File: src/rtl/bus_pkg.sv
// Shared constants for the bus control FSM: bus codes, opcodes, ALU ops,
// fault codes, state encoding and the bus-code legality check.
package bus_pkg;

   localparam logic [3:0] SEL_RA = 4'b0000;
   localparam logic [3:0] SEL_RB = 4'b0001;
   localparam logic [3:0] SEL_RC = 4'b0010;
   localparam logic [3:0] SEL_R1 = 4'b0011;
   localparam logic [3:0] SEL_R2 = 4'b0100;
   localparam logic [3:0] SEL_R3 = 4'b0101;
   localparam logic [3:0] SEL_DR = 4'b0110;
   localparam logic [3:0] SEL_RD = 4'b0111;
   localparam logic [3:0] SEL_AC = 4'b1001;
   localparam logic [3:0] SEL_PC = 4'b1010;

   localparam logic [3:0] OP_NOP   = 4'b0000;
   localparam logic [3:0] OP_MOV   = 4'b0001;
   localparam logic [3:0] OP_ADD   = 4'b0010;
   localparam logic [3:0] OP_SUB   = 4'b0011;
   localparam logic [3:0] OP_LOAD  = 4'b0100;
   localparam logic [3:0] OP_STORE = 4'b0101;
   localparam logic [3:0] OP_JMP   = 4'b0110;
   localparam logic [3:0] OP_JZ    = 4'b0111;
   localparam logic [3:0] OP_HALT  = 4'b1111;

   localparam logic [2:0] ALU_PASS = 3'd0;
   localparam logic [2:0] ALU_ADD  = 3'd1;
   localparam logic [2:0] ALU_SUB  = 3'd2;

   localparam logic [1:0] FAULT_NONE    = 2'd0;
   localparam logic [1:0] FAULT_ILL_OP  = 2'd1;
   localparam logic [1:0] FAULT_ILL_SEL = 2'd2;
   localparam logic [1:0] FAULT_TIMEOUT = 2'd3;

   typedef enum logic [2:0] {
      ST_FETCH,
      ST_DECODE,
      ST_EXEC,
      ST_MEM,
      ST_HALT
   } state_e;

   // Codes 1000 and 1011-1111 have no source/destination on the bus mux.
   function automatic logic is_legal_sel(input logic [3:0] code);
      return (code <= SEL_RD) || (code == SEL_AC) || (code == SEL_PC);
   endfunction

endpackage

File: src/rtl/bus_ctrl_fsm.sv
// Fetch/decode/execute sequencer driving the 16-bit shared bus mux.
// Optional memory-request timeout enabled by defining MEM_TIMEOUT_EN.
module bus_ctrl_fsm
   import bus_pkg::*;
#(
   parameter int unsigned TIMEOUT_CYCLES = 255,
   parameter logic [3:0]  ADDR_SRC_SEL   = 4'b1001
) (
   input  logic        clk,
   input  logic        rst_n,
   input  logic [15:0] ir,
   input  logic        zero_flag,
   input  logic        mem_ack,
   output logic [3:0]  bus_sel,
   output logic [15:0] ld_en,
   output logic [2:0]  alu_op,
   output logic        ir_load,
   output logic        pc_inc,
   output logic        mem_req,
   output logic        mem_we,
   output logic        halted,
   output logic [1:0]  fault
);

   state_e     state_q, state_d;
   logic [1:0] fault_q, fault_d;

   logic [3:0] opcode, src, dst;
   logic [3:0] src_sel, addr_sel;
   logic       op_legal, uses_src, uses_dst;
   logic [1:0] dec_fault;
   logic       timeout;
   logic       unused_ir;

   assign opcode    = ir[15:12];
   assign src       = ir[11:8];
   assign dst       = ir[7:4];
   assign unused_ir = ^ir[3:0];

   // Guarded selects keep bus_sel legal even if ir or the parameter misbehave.
   assign src_sel  = is_legal_sel(src) ? src : SEL_PC;
   assign addr_sel = is_legal_sel(ADDR_SRC_SEL) ? ADDR_SRC_SEL : SEL_AC;

   always_comb begin
      op_legal = 1'b1;
      uses_src = 1'b0;
      uses_dst = 1'b0;
      case (opcode)
         OP_NOP, OP_LOAD, OP_HALT: ;
         OP_MOV: begin
            uses_src = 1'b1;
            uses_dst = 1'b1;
         end
         OP_ADD, OP_SUB, OP_STORE, OP_JMP, OP_JZ: uses_src = 1'b1;
         default: op_legal = 1'b0;
      endcase

      if (!op_legal)
         dec_fault = FAULT_ILL_OP;
      else if ((uses_src && !is_legal_sel(src)) || (uses_dst && !is_legal_sel(dst)))
         dec_fault = FAULT_ILL_SEL;
      else
         dec_fault = FAULT_NONE;
   end

`ifdef MEM_TIMEOUT_EN
   logic [7:0] cnt_q, cnt_d;
   logic       waiting;

   // Counter is zero whenever no request is outstanding, so entry to
   // FETCH/MEM always starts from a cleared count.
   assign waiting = ((state_q == ST_FETCH) || (state_q == ST_MEM)) && !mem_ack;
   assign timeout = waiting && (cnt_q == 8'(TIMEOUT_CYCLES - 1));
   assign cnt_d   = waiting ? cnt_q + 8'd1 : '0;

   always_ff @(posedge clk or negedge rst_n) begin
      if (!rst_n) cnt_q <= '0;
      else        cnt_q <= cnt_d;
   end
`else
   logic [7:0] unused_tmo;
   assign unused_tmo = 8'(TIMEOUT_CYCLES);
   assign timeout    = 1'b0;
`endif

   always_ff @(posedge clk or negedge rst_n) begin
      if (!rst_n) begin
         state_q <= ST_FETCH;
         fault_q <= FAULT_NONE;
      end else begin
         state_q <= state_d;
         fault_q <= fault_d;
      end
   end

   always_comb begin
      state_d = state_q;
      fault_d = fault_q;
      bus_sel = SEL_PC;
      ld_en   = '0;
      alu_op  = ALU_PASS;
      ir_load = 1'b0;
      pc_inc  = 1'b0;
      mem_req = 1'b0;
      mem_we  = 1'b0;
      halted  = 1'b0;
      fault   = fault_q;

      case (state_q)
         ST_FETCH: begin
            mem_req = 1'b1;
            if (mem_ack) begin
               ir_load = 1'b1;
               pc_inc  = 1'b1;
               state_d = ST_DECODE;
            end else if (timeout) begin
               fault_d = FAULT_TIMEOUT;
               state_d = ST_HALT;
            end
         end

         // DECODE always follows FETCH, so the held bus_sel is PC.
         ST_DECODE: begin
            fault = dec_fault;
            if (dec_fault != FAULT_NONE) begin
               fault_d = dec_fault;
               state_d = ST_HALT;
            end else if (opcode == OP_HALT) begin
               state_d = ST_HALT;
            end else begin
               state_d = ST_EXEC;
            end
         end

         ST_EXEC: begin
            state_d = ST_FETCH;
            case (opcode)
               OP_MOV: begin
                  bus_sel = src_sel;
                  if (is_legal_sel(dst)) ld_en[dst] = 1'b1;
               end
               OP_ADD: begin
                  bus_sel        = src_sel;
                  alu_op         = ALU_ADD;
                  ld_en[SEL_AC]  = 1'b1;
               end
               OP_SUB: begin
                  bus_sel        = src_sel;
                  alu_op         = ALU_SUB;
                  ld_en[SEL_AC]  = 1'b1;
               end
               OP_JMP: begin
                  bus_sel        = src_sel;
                  ld_en[SEL_PC]  = 1'b1;
               end
               OP_JZ: begin
                  if (zero_flag) begin
                     bus_sel       = src_sel;
                     ld_en[SEL_PC] = 1'b1;
                  end
               end
               OP_LOAD: begin
                  bus_sel = addr_sel;
                  state_d = ST_MEM;
               end
               OP_STORE: begin
                  bus_sel = src_sel;
                  state_d = ST_MEM;
               end
               default: ;
            endcase
         end

         ST_MEM: begin
            mem_req = 1'b1;
            if (opcode == OP_LOAD) begin
               bus_sel = addr_sel;
               if (mem_ack) ld_en[SEL_DR] = 1'b1;
            end else begin
               bus_sel = src_sel;
               mem_we  = 1'b1;
            end
            if (mem_ack) begin
               state_d = ST_FETCH;
            end else if (timeout) begin
               fault_d = FAULT_TIMEOUT;
               state_d = ST_HALT;
            end
         end

         // ir is not reloaded after FETCH, so the last select is recomputed.
         ST_HALT: begin
            halted = 1'b1;
            if (fault_q == FAULT_TIMEOUT && opcode == OP_LOAD)
               bus_sel = addr_sel;
            else if (fault_q == FAULT_TIMEOUT && opcode == OP_STORE)
               bus_sel = src_sel;
         end

         default: state_d = ST_FETCH;
      endcase

      if (!rst_n) begin
         bus_sel = SEL_PC;
         ld_en   = '0;
         alu_op  = ALU_PASS;
         ir_load = 1'b0;
         pc_inc  = 1'b0;
         mem_req = 1'b0;
         mem_we  = 1'b0;
         halted  = 1'b0;
         fault   = FAULT_NONE;
      end
   end

endmodule

File: config.mk
export PLATFORM = ihp-sg13g2
export DESIGN_NAME = bus_ctrl_fsm
export DESIGN_NICKNAME = d
export VERILOG_FILES = /design/src/rtl/bus_pkg.sv /design/src/rtl/bus_ctrl_fsm.sv
export SDC_FILE = /design/constraint.sdc
export NUM_CORES = 1
export LEC_CHECK = 0
export BUFFER_PORTS_ARGS = -buffer_cell sg13g2_buf_1
export CORE_AREA = 20 20 83 86
export CTS_CLUSTER_DIAMETER = 60
export DETAILED_ROUTE_END_ITERATION = 10
export DIE_AREA = 0 0 103 106
export HOLD_SLACK_MARGIN = 0.08
export PLACE_DENSITY = 0.7
export SYNTH_ARGS = -nofsm -noshare
export SYNTH_HDL_FRONTEND = slang
export SYNTH_SLANG_ARGS = --single-unit
File: constraint.sdc
create_clock -name clk -period 1.2 [get_ports clk]
set_clock_uncertainty 0.2 [all_clocks]
set_input_delay 0.12 -clock clk [delete_from_list [all_inputs] [get_ports clk]]
set_output_delay 0.12 -clock clk [all_outputs]
set_load 0.05 [all_outputs]
==> Yosys cells after proc, flatten, opt, wreduce, memory -nomap -nowiden <==
Index checks and enable logic that the tools add are counted.
{ "word_totals": {"ff_bits": 5, "latch_bits": 0, "mem_bits_rw": 0, "romBits": 0, "in_bits": 20, "output_inout_bits": 30, "wordCells": 96, "mem_count": 0} }
{ "classes": {"addsub": 0, "mul": 0, "div_mod_pow": 0, "n_lt_le_gt_ge": 4, "n_eq_ne": 19, "shifts": 0, "n_mux": 47, "bitwise": 1, "reduce_logical": 23} }
{ "op_table": {"columns": ["cell", "n"], "rows": [
  ["$mux 16", 2],
  ["$mux 4", 6],
  ["$pmux 4 s3", 2],
  ["$eq 4x4->1 const B", 5],
  ["$mux 9", 2],
  ["$eq 4x3->1 const B", 4],
  ["$mux 1", 16],
  ["$mux 3", 5],
  ["$pmux 3 s5", 1],
  ["$mux 2", 6],
  ["$reduce_or 9->1", 1],
  ["$eq 4x2->1 const B", 2],
  ["$le 4x3->1 const B", 2],
  ["$eq 3x2->1 const B", 2],
  ["$mux 6", 1],
  ["$reduce_or 2->1", 3],
  ["$reduce_or 6->1", 1],
  ["$logic_and 1x1->1", 5],
  ["$logic_or 1x1->1", 5],
  ["$lt 4x5->1 const B", 1],
  ["$mux 5", 1],
  ["$reduce_or 5->1", 1],
  ["$demux 1 s4", 1],
  ["$eq 4x1->1 const B", 1],
  ["other kinds (15)", 18]
]} }

==> Depth between registers and ports, before layout <==
Gate-level depths: netlist of the first run.
{ "depth": {"depth_word": 11, "depth_mapped": 6, "depth_no_buf": 5} }

==> Least setup slack after synthesis of the first run <==
Ideal clock, no wire load.
{ "synth_path": {"kind": "reg-to-output", "from": "reg state_q[1]", "to": "out ld_en[4]", "t_arrival_ns": 1.232, "required_time_ns": 0.880, "path_slack_ns": -0.352, "stages_incl_launch_ff": 6, "path_buffers": 0, "path_cell_list": "dfrbpq_1 > nor2b_2 > nand2_2 > nor2_2 > nand2_2 > nor4_1"} }
{ "synth_via": {"elab_chain_len": 3} }
{ "synth_lines": {"columns": ["item", "line", "text"], "rows": [
  ["from (decl)", "bus_ctrl_fsm.sv:25", "state_e state_q, state_d;"],
  ["from (signal assigned)", "bus_ctrl_fsm.sv:91", "state_q <= state_d;"],
  ["$eq 3x2->1", "bus_ctrl_fsm.sv:109", "case (state_q)"],
  ["$mux 6", "bus_ctrl_fsm.sv:109", null],
  ["$mux 16", "bus_ctrl_fsm.sv:203", "if (!rst_n) begin"],
  ["to (decl)", "bus_ctrl_fsm.sv:15", "output logic [15:0] ld_en,"]
]} }
Every way passes these cells.

==> Worst setup path after layout of the first run <==
{ "layout_path": {"from": "reg state_q[1]", "to": "out bus_sel[0]"} }
{ "layout_via": {"elab_chain_len": 3, "word_cells_on_any_way": 5, "cone_classes": "eq/ne (3); mux (2)"} }
{ "layout_lines": {"columns": ["item", "line", "text"], "rows": [
  ["$eq 3x3->1 or $eq 3x2->1 (tied branches)", "bus_ctrl_fsm.sv:109", null],
  ["$pmux 4 s3 *", "bus_ctrl_fsm.sv:109", null],
  ["$mux 4 *", "bus_ctrl_fsm.sv:203", null],
  ["to (decl)", "bus_ctrl_fsm.sv:14", "output logic [3:0] bus_sel,"]
]} }
Every way passes the cells marked *; elsewhere a longest branch is shown, timed or not.

==> reports/qor.txt, run 1 <==
Post-Layout Inst Area - 2680 sq um
Metal4 WL post-DR - 307 um
Violated checks - negative setup slack
Power share of the sequential group - 0.253
Antenna violations before repair - 0
Placeable core region - 3770 sq um
Cell internal pwr - 865 uW
IO buf count - 38
Cell variety after synth - 33
TritonCTS buffer count - 3
Proportion of total power due to net switching - 0.436
Placed instance count - 202
Switching pwr - 669 uW
F_max - 733 MHz
Setup Total Neg Slack - -2.09 ns
Mean cell area of the mapped netlist - 11.0 sq um
Largest net degree at the start of global routing - 9
Final wirelength - 5.12 mm
Buffer depth of the longest clock path - 2
Clock Power Share - 0.063
Number of nets with antenna violations after routing - 0
Metal3 Wirelength - 2.12 mm
# rows - 16
Number of iterations in the first detailed-routing pass - 4
Synth Register Bits - 5
Sinks on the clock net - 5
Top FF cell, synth - sg13g2_dfrbpq_1
Crit path capture type - output pin
Ratio of cells with drive above 1 in the final layout - 0.350
Top area cells in the synthesized netlist - sg13g2_dfrbpq_1 (16%), sg13g2_o21ai_1 (6.7%), sg13g2_a21oi_1 (6.1%)
Hold Path Class - in -> reg
Worst relative slew slack - 0.918
Number of pins with negative max-slew slack in the final report - 0
Kind of launch point of the worst setup path - flop
GPL Wtd Cong - 0.528
Effective utilization at floorplan - 0.396
Number of global-route vias before repair - 1262
VDD IR max - 4600 uV
Number of I/O pins - 50
Critical path type - reg -> out
Transition time at the pin with the least slew margin - 0.206 ns
Area growth from synthesis to layout - 79.0%
Number of max-fanout violations in the final report - 0
Inserted tap cell count - 0
Clk slew on worst S/H paths - 0.04 ns
Gate Count Post-Synth - 136
Max FO, Critical Path - 5
Placed cell areas - 2410 sq um
Post-route Metal2 wirelength - 2.69 mm
Clock latency reported for the late side of the worst-skew pair - 0.15 ns
Sequential share of the synthesized area - 0.164
Worst setup margin - -0.165 ns
Leakage power - 0.0967 uW
Area share of the largest cell type after synthesis - 0.164
Data arrival time of the worst path - 1.04 ns
Number of antenna cells inserted - 0
Worst EP required - 0.88 ns
Portion of the clock cycle consumed by the worst path in the final layout - 1.14
Die extent in y - 106 um
Final non-filler cell total - 223
Result of the run - finished, violations left
GRT Util Overall - 0.0648
Master cell of the clock root buffer - sg13g2_buf_2
Warnings from Yosys - 1
DIE AREA - 10900 sq um
Number of nets in the layout - 244
Combined area of all synthesized cells - 1500 sq um
Layout filler cell count - 180
Power per standard cell area - 573 nW/um^2
Setup-failing EPs final - 21
Post-route DRC - 0
Combinational cell fraction of total power - 0.684
Overall power consumption - 1530 uW
Per-cell via count in the routed design - 5.70
Remaining Overflow, GRT - 0
Clock tree from TritonCTS - built
Max-cap violation count - 0
Detailed placer's ending HPWL - 4.07 mm
Vias after detailed routing - 1271
Average wire per standard cell - 23.0 um
Wire length of the first global-routing pass - 7.93 mm
CTS H-tree depth - 1
Setup repair after global routing missed its margin - yes
Die outline width - 103 um
Shortest period the worst path allows - 1.36 ns
Most area-hungry cell type in the Yosys netlist - sg13g2_dfrbpq_1
Number of hold violations in the final report - 0
Initial detailed-routing violation count - 107
[per-stage QoR]
step	utilization	hold WS, ns	setup WS (ns)
detailed placement	0.638	0.103	-0.0642
floorplan	-	0.00506	-0.122
global placement	0.638	0.101	-0.0301
CTS	0.703	0.0983	-0.157
finish	0.709	0.118	-0.165
global route	0.709	0.126	-0.244
[path summary, 6_finish.rpt]
| check | startpoint | end | slack [ns] | cells after the start |
|---|---|---|---|---|
| setup / recovery | state_q[1] | bus_sel[0] | -0.16 | 6 |
| hold / removal | mem_ack | state_q[1] | 0.12 | 4 |
| setup reg to reg | state_q[2] | fault_q[1] | -0.08 | 8 |
| hold reg to reg | fault_q[0] | fault_q[0] | 0.12 | 2 |
| max in group asynchronous | rst_n | state_q[1] | 0.54 | 3 |
| min in group asynchronous | rst_n | state_q[2] | 0.23 | 3 |
[cell families after synthesis]
kind of cell              synth area share
and+or+nand+nor                      0.483
DFF                                  0.164
other                              0.00485
xor gates and xnor gates           0.00971
AOI/OAI and AO/OA                    0.211
buffers and inverters                0.127
[worst max-delay path, cell delays in order, from the launching register on]
cell,delay (ns)
sg13g2_dfrbpq_2,0.20
sg13g2_buf_2,0.11
sg13g2_nor4_2,0.20
sg13g2_nand3_1,0.12
sg13g2_o21ai_1,0.06
sg13g2_a21o_1,0.11
sg13g2_buf_8,0.09
[Yosys cell counts (2+ instances only)]
cell and instances:
sg13g2_nor2_1 12, sg13g2_o21ai_1 11, sg13g2_a21oi_1 10, sg13g2_inv_1 10, sg13g2_nand2_1 9, sg13g2_buf_1 8, sg13g2_nor3_1 8, sg13g2_nand3_1 7
sg13g2_dfrbpq_1 5, sg13g2_nand2b_1 5, sg13g2_nor2_2 5, sg13g2_nor2b_1 5, sg13g2_nor4_1 5, sg13g2_a22oi_1 4, sg13g2_and2_1 4, sg13g2_a21o_1 3
sg13g2_nand2b_2 3, sg13g2_nand4_1 3, sg13g2_a221oi_1 2, sg13g2_buf_8 2, sg13g2_nand2_2 2, sg13g2_nand3b_1 2
[repair_timing]
| action | 4_1_cts | 5_1_grt |
|---|---|---|
| endpoints found under the hold margin | 1 | 0 |
| gates resized for setup | 19 | 3 |
| setup buffers | 14 | 5 |
| cloned | 0 | 0 |
| setup endpoints to repair | 19 | 25 |
| pin swaps | 16 | 9 |
| hold buffers | 1 | 0 |
[flip-flops by register name, indices dropped and copies added, names as in the netlist]
signal	cells
fault_q	2
state_q	3
[cell usage in the layout (no fill, tap or decap), types with 2 or more instances in the layout]
master	instances
sg13g2_nand2b_2	3
sg13g2_nand2_2	4
sg13g2_nand3b_1	2
sg13g2_a22oi_1	4
sg13g2_dfrbpq_1	2
sg13g2_a21oi_1	7
sg13g2_and2_1	3
sg13g2_nor3_2	6
sg13g2_nand2_1	7
sg13g2_dfrbpq_2	3
sg13g2_buf_8	25
sg13g2_inv_1	10
sg13g2_nand3_1	7
sg13g2_buf_1	54
sg13g2_a221oi_1	2
sg13g2_inv_2	2
sg13g2_nand4_1	3
sg13g2_nor4_2	6
sg13g2_nor2_2	9
sg13g2_o21ai_1	11
sg13g2_nor2b_2	2
sg13g2_buf_2	11
sg13g2_nor3_1	2
sg13g2_nor2b_1	4
sg13g2_nor2_1	8
sg13g2_a21o_1	3
sg13g2_nand2b_1	5
sg13g2_tielo	7
sg13g2_a21oi_2	4
[area by class of cell]
type / instances / area, sq um / share of cell area
multi-input combinational: 107 / 1190 / 0.446
sequential: 5 / 250 / 0.0936
tie: 7 / 50.8 / 0.0190
timing repair buffer: 89 / 1090 / 0.405
clock buffer: 3 / 27.2 / 0.0102
inverter: 11 / 63.5 / 0.0237
clock inverter: 1 / 5.44 / 0.00203
[layer usage]
layer,vias to the layer above,GRT usage,part of all wire
Metal1,643,-,-
Metal2,563,0.177,0.52
Metal3,65,0.0948,0.41
Metal4,0,0,0.060
Metal5,-,0,0
[power by group through the flow]
stage          clock (uW)  sequential [uW]  combinational [uW]
2_1_floorplan           0              378                 552
3_3_place_gp            0              391                 819
3_5_place_dp            0              395                 841
4_1_cts               100              389                1000
5_1_grt               110              390                1110
6_report             97.3              388                1050
Note: power is estimated with default switching activity, not from simulation.
==> run 2: changes to the inputs <==
- CTS_BUF_LIST: not set -> sg13g2_buf_4 sg13g2_buf_8
==> reports/qor.txt, run 2 (same netlist as run 1, synthesis figures left out) <==
Result of the run - finished, violations left
Violated checks - negative setup slack
Post-route DRC - 0
Overall power consumption - 1620 uW
DP Worst Slack - -0.0642 ns
Leading registers by flop count - state_q: 3 flops, fault_q: 2 flops
Max FO, Critical Path - 5
Core Util, Final - 0.724
Average wire per standard cell - 23.1 um
TritonCTS buffer count - 3
Clk slew on worst S/H paths - 0.03 ns
Clock latency reported for the late side of the worst-skew pair - 0.16 ns
# rows - 16
Effective utilization at floorplan - 0.396
Number of nets with antenna violations after routing - 0
Number of antenna cells inserted - 0
Power per standard cell area - 595 nW/um^2
Clock tree from TritonCTS - built
Stage delay of the slowest cell on the critical path - 0.20 ns
Number of global-route vias before repair - 1283
Vias after detailed routing - 1285
Setup-failing EPs final - 22
Largest net degree at the start of global routing - 9
Worst setup margin - -0.162 ns
Portion of the clock cycle consumed by the worst path in the final layout - 1.13
GRT Util Overall - 0.0660
Final worst hold slack - 0.0993 ns
Number of flip-flops under the largest register name - 3
Die extent in y - 106 um
Layout filler cell count - 177
Most common cell after layout, fill and taps aside - sg13g2_buf_1
Worst relative slew slack - 0.918
Per-cell via count in the routed design - 5.71
Remaining Overflow, GRT - 0
Number of nets in the layout - 246
Register name with the most flops - state_q
Buffer depth of the longest clock path - 2
Number of pins with negative max-slew slack in the final report - 0
Leakage power - 0.0947 uW
Placeable core region - 3770 sq um
Cells along the critical path - buf_2 > nor4_2 > nand3_1 > o21ai_1 > a21o_1 > buf_8
Inserted tap cell count - 0
Number of iterations in the first detailed-routing pass - 4
Placed cell areas - 2410 sq um
Hold Path Class - in -> reg
Leading cell types in the layout, fill and taps excluded - sg13g2_buf_1 (53), sg13g2_buf_8 (26), sg13g2_o21ai_1 (11), sg13g2_inv_1 (10), sg13g2_buf_2 (10)
Post-Layout Inst Area - 2730 sq um
Worst EP required - 0.88 ns
CTS H-tree depth - 1
WP buf/inv - 2
Wire length of the first global-routing pass - 8.04 mm
Setup repair after global routing missed its margin - yes
GPL Wtd Cong - 0.528
Slowest cell on the critical path - sg13g2_dfrbpq_2
Kind of launch point of the worst setup path - flop
Cell family contributing the most delay on the critical path - simple AND/OR/NAND/NOR gates
Sinks on the clock net - 5
Data arrival time of the worst path - 1.04 ns
Number of max-fanout violations in the final report - 0
Shortest period the worst path allows - 1.36 ns
Ratio of cells with drive above 1 in the final layout - 0.364
Initial detailed-routing violation count - 88
Detailed placer's ending HPWL - 4.07 mm
Max-cap violation count - 0
Master cell of the clock root buffer - sg13g2_buf_4
Critical path type - reg -> out
Number of hold violations in the final report - 0
Area growth from synthesis to layout - 82.6%
VDD IR max - 4430 uV
IO buf count - 38
Antenna violations before repair - 0
Die outline width - 103 um
DIE AREA - 10900 sq um
Transition time at the pin with the least slew margin - 0.205 ns
F_max - 734 MHz
Crit path capture type - output pin
Final wirelength - 5.20 mm
Number of I/O pins - 50
==> run 2: tightest hold or removal path, stage by stage <==
cell and delay, ns:
sg13g2_buf_1 0.10, sg13g2_o21ai_1 0.09, sg13g2_a22oi_1 0.08, sg13g2_inv_1 0.04
==> run 2: stage by stage <==
| stage | cells | TNS, ns |
|---|---|---|
| 6_report | 225 | -2.14 |
| 2_1_floorplan | 142 | -0.702 |
| 4_1_cts | 221 | -2.06 |
| 3_3_place_gp | 202 | -0.0724 |
| 5_1_grt | 225 | -3.48 |
| 3_5_place_dp | 202 | -0.308 |
==> run 2: worst paths after layout <==
path | start | endpoint | slack [ns] | cells past startpoint
setup / recovery | state_q[1] | bus_sel[0] | -0.16 | 6
hold reg to reg | fault_q[0] | fault_q[0] | 0.11 | 2
max in group asynchronous | rst_n | state_q[1] | 0.55 | 3
min in group asynchronous | rst_n | state_q[2] | 0.22 | 3
hold / removal | mem_ack | state_q[1] | 0.1 | 4
setup reg to reg | state_q[2] | fault_q[1] | -0.08 | 8
==> run 2: layout make-up <==
| type | count | area (sq um) | share of cell area |
|---|---|---|---|
| clock inverters | 1 | 5.44 | 0.00199 |
| multi-input cells | 107 | 1200 | 0.439 |
| flip-flops and latches | 5 | 250 | 0.0917 |
| inverters | 11 | 63.5 | 0.0233 |
| repair buffers | 91 | 1120 | 0.410 |
| clock buffers | 3 | 43.5 | 0.0159 |
| tie cells | 7 | 50.8 | 0.0186 |
==> run 2: what timing repair did <==
item | CTS | global route
gates cloned | 0 | 0
gates resized for setup | 21 | 6
pin swaps | 17 | 11
setup buffers | 14 | 6
endpoints found under the hold margin | 1 | 0
hold buffers | 1 | 0
setup endpoints to repair | 19 | 25
==> run 2: layer usage <==
layer / wire length [um] / GRT usage / up-vias
Metal1: - / - / 640
Metal5: 0 / 0 / -
Metal4: 346 / 0.00414 / 0
Metal2: 2760 / 0.178 / 575
Metal3: 2090 / 0.0948 / 70
==> run 2: power by group <==
group	internal [uW]	switching (uW)
clock	93.5	47.5
sequential	339	50.0
combinational	511	583
total	944	680
==> run 3: changes to the inputs <==
- ABC_CLOCK_PERIOD_IN_PS: not set -> 1360
- clock period: 1.2 -> 1.36 ns (I/O delays scaled with it)
==> reports/qor.txt, run 3 (same netlist as run 1, synthesis figures left out) <==
Violated checks - negative setup slack
Effective utilization at floorplan - 0.396
Clock tree from TritonCTS - built
Multi-input gate area in the final layout - 1170 sq um
Register name with the most flops - state_q
Number of hold violations in the final report - 0
Flip-flop and latch area - 250 sq um
Post-route DRC - 0
Power per standard cell area - 511 nW/um^2
Per-cell via count in the routed design - 5.68
Number of flip-flops under the largest register name - 3
Proportion of total power due to net switching - 0.425
Leading registers by flop count - state_q: 3 flops, fault_q: 2 flops
Hold Path Class - reg -> reg
TritonCTS buffer count - 3
Number of max-fanout violations in the final report - 0
Core Util, Final - 0.663
Clock Power Share - 0.096
GRT Util Overall - 0.0577
Result of the run - finished, violations left
Number of nets with antenna violations after routing - 0
Max FO, Critical Path - 6
Die extent in y - 106 um
Data arrival time of the worst path - 1.07 ns
WP buf/inv - 3
Wire length of the first global-routing pass - 7.01 mm
CTS H-tree depth - 1
Metal4 WL post-DR - 123 um
Cells along the critical path - nor2b_2 > buf_8 > nand3_1 > buf_2 > nor3_2 > buf_8
Number of nets in the layout - 223
Number of global-route vias before repair - 1127
Number of pins with negative max-slew slack in the final report - 0
GPL Wtd Cong - 0.554
Number of I/O pins - 50
Setup-failing EPs final - 8
# rows - 16
Post-route Metal2 wirelength - 2.67 mm
Worst relative slew slack - 0.910
Ratio of cells with drive above 1 in the final layout - 0.332
F_max - 712 MHz
Sinks on the clock net - 5
Critical path type - reg -> out
Stage delay of the slowest cell on the critical path - 0.20 ns
Final wirelength - 4.82 mm
Cell internal pwr - 736 uW
Placeable core region - 3770 sq um
Number of antenna cells inserted - 0
Crit path capture type - output pin
Setup repair after global routing missed its margin - yes
Leakage power - 0.101 uW
Area growth from synthesis to layout - 67.5%
Clock latency reported for the late side of the worst-skew pair - 0.16 ns
Max-cap violation count - 0
Clk slew on worst S/H paths - 0.03 ns
Remaining Overflow, GRT - 0
IO buf count - 38
Portion of the clock cycle consumed by the worst path in the final layout - 1.03
Antenna violations before repair - 0
Number of iterations in the first detailed-routing pass - 4
Overall power consumption - 1280 uW
Worst setup margin - -0.0452 ns
Worst EP required - 1.02 ns
Slowest cell on the critical path - sg13g2_dfrbpq_2
DIE AREA - 10900 sq um
VDD IR max - 3790 uV
Power share of the sequential group - 0.269
Transition time at the pin with the least slew margin - 0.225 ns
Buffer depth of the longest clock path - 2
Master cell of the clock root buffer - sg13g2_buf_4
Average wire per standard cell - 23.9 um
Inserted tap cell count - 0
Vias after detailed routing - 1148
Cell repeated most along the worst path - sg13g2_buf_8
Cell family contributing the most delay on the critical path - simple AND/OR/NAND/NOR gates
Layout filler cell count - 207
Most common cell after layout, fill and taps aside - sg13g2_buf_1
Kind of launch point of the worst setup path - flop
Leading cell types in the layout, fill and taps excluded - sg13g2_buf_1 (36), sg13g2_buf_8 (24), sg13g2_inv_1 (11), sg13g2_o21ai_1 (11), sg13g2_nor2_2 (10)
Die outline width - 103 um
Combinational cell fraction of total power - 0.635
Detailed placer's ending HPWL - 3.79 mm
Switching pwr - 544 uW
Initial detailed-routing violation count - 91
Metal3 Wirelength - 2.03 mm
Largest net degree at the start of global routing - 9
Shortest period the worst path allows - 1.41 ns
Final worst hold slack - 0.117 ns
run 3: changes by cell type in the layout (fill, tap and decap cells not counted), sizes merged:
cell,delta
dlygate4sd3,+2
buf,-25
run 3: per-stage QoR:
| step | cells | worst slack, ns | setup TNS (ns) | cell area, sq um |
|---|---|---|---|---|
| 2_1_floorplan | 142 | -0.208 | -0.904 | 1540 |
| 3_3_place_gp | 183 | 0.0239 | 0 | 2170 |
| 3_5_place_dp | 183 | -0.0474 | -0.0516 | 2170 |
| 4_1_cts | 193 | -0.0404 | -0.152 | 2380 |
| 5_1_grt | 202 | -0.109 | -0.980 | 2500 |
| 6_report | 202 | -0.0452 | -0.166 | 2500 |
run 3: what timing repair did:
action / CTS / global route
cloned: 0 / 0
resized for setup: 14 / 12
pin swaps: 5 / 9
hold buffers: 3 / 0
setup endpoints to repair: 15 / 18
endpoints found under the hold margin: 4 / 0
setup buffers: 3 / 9
run 3: worst reg2reg max path, stage delays in order (launching register included):
cell and delay (ns):
sg13g2_dfrbpq_2 0.19, sg13g2_buf_2 0.12, sg13g2_and2_1 0.15, sg13g2_nand3_1 0.16, sg13g2_buf_1 0.12, sg13g2_a21o_1 0.12
run 3: power groups by stage:
stage          clock network, uW  logic (uW)  registers (uW)
2_1_floorplan                  0         467             328
3_3_place_gp                   0         688             337
3_5_place_dp                   0         703             340
4_1_cts                      128         750             343
5_1_grt                      136         869             352
6_report                     123         813             345
run 3: worst paths after layout:
kind                            start         end  slack, ns  depth (start not counted)
hold / removal             fault_q[0]  fault_q[0]       0.12                          2
max in group asynchronous       rst_n  fault_q[0]       0.47                          3
min in group asynchronous       rst_n  state_q[1]       0.39                          2
setup / recovery           state_q[1]   alu_op[0]      -0.05                          6
hold reg to reg            fault_q[0]  fault_q[0]       0.12                          2
setup reg to reg           state_q[0]  fault_q[1]       0.20                          5
run 3: layout make-up:
type	instances	share of cell area
tie cells	7	0.0203
inverters	11	0.0246
clock buffers	3	0.0174
multi-input cells	107	0.467
flip-flops and latches	5	0.100
clock inverters	1	0.00217
repair buffers	68	0.368
run 3: routing by layer:
layer | share of wire | track usage
Metal2 | 0.55 | 0.150
Metal3 | 0.42 | 0.0895
Metal5 | 0 | 0
Metal4 | 0.026 | 0
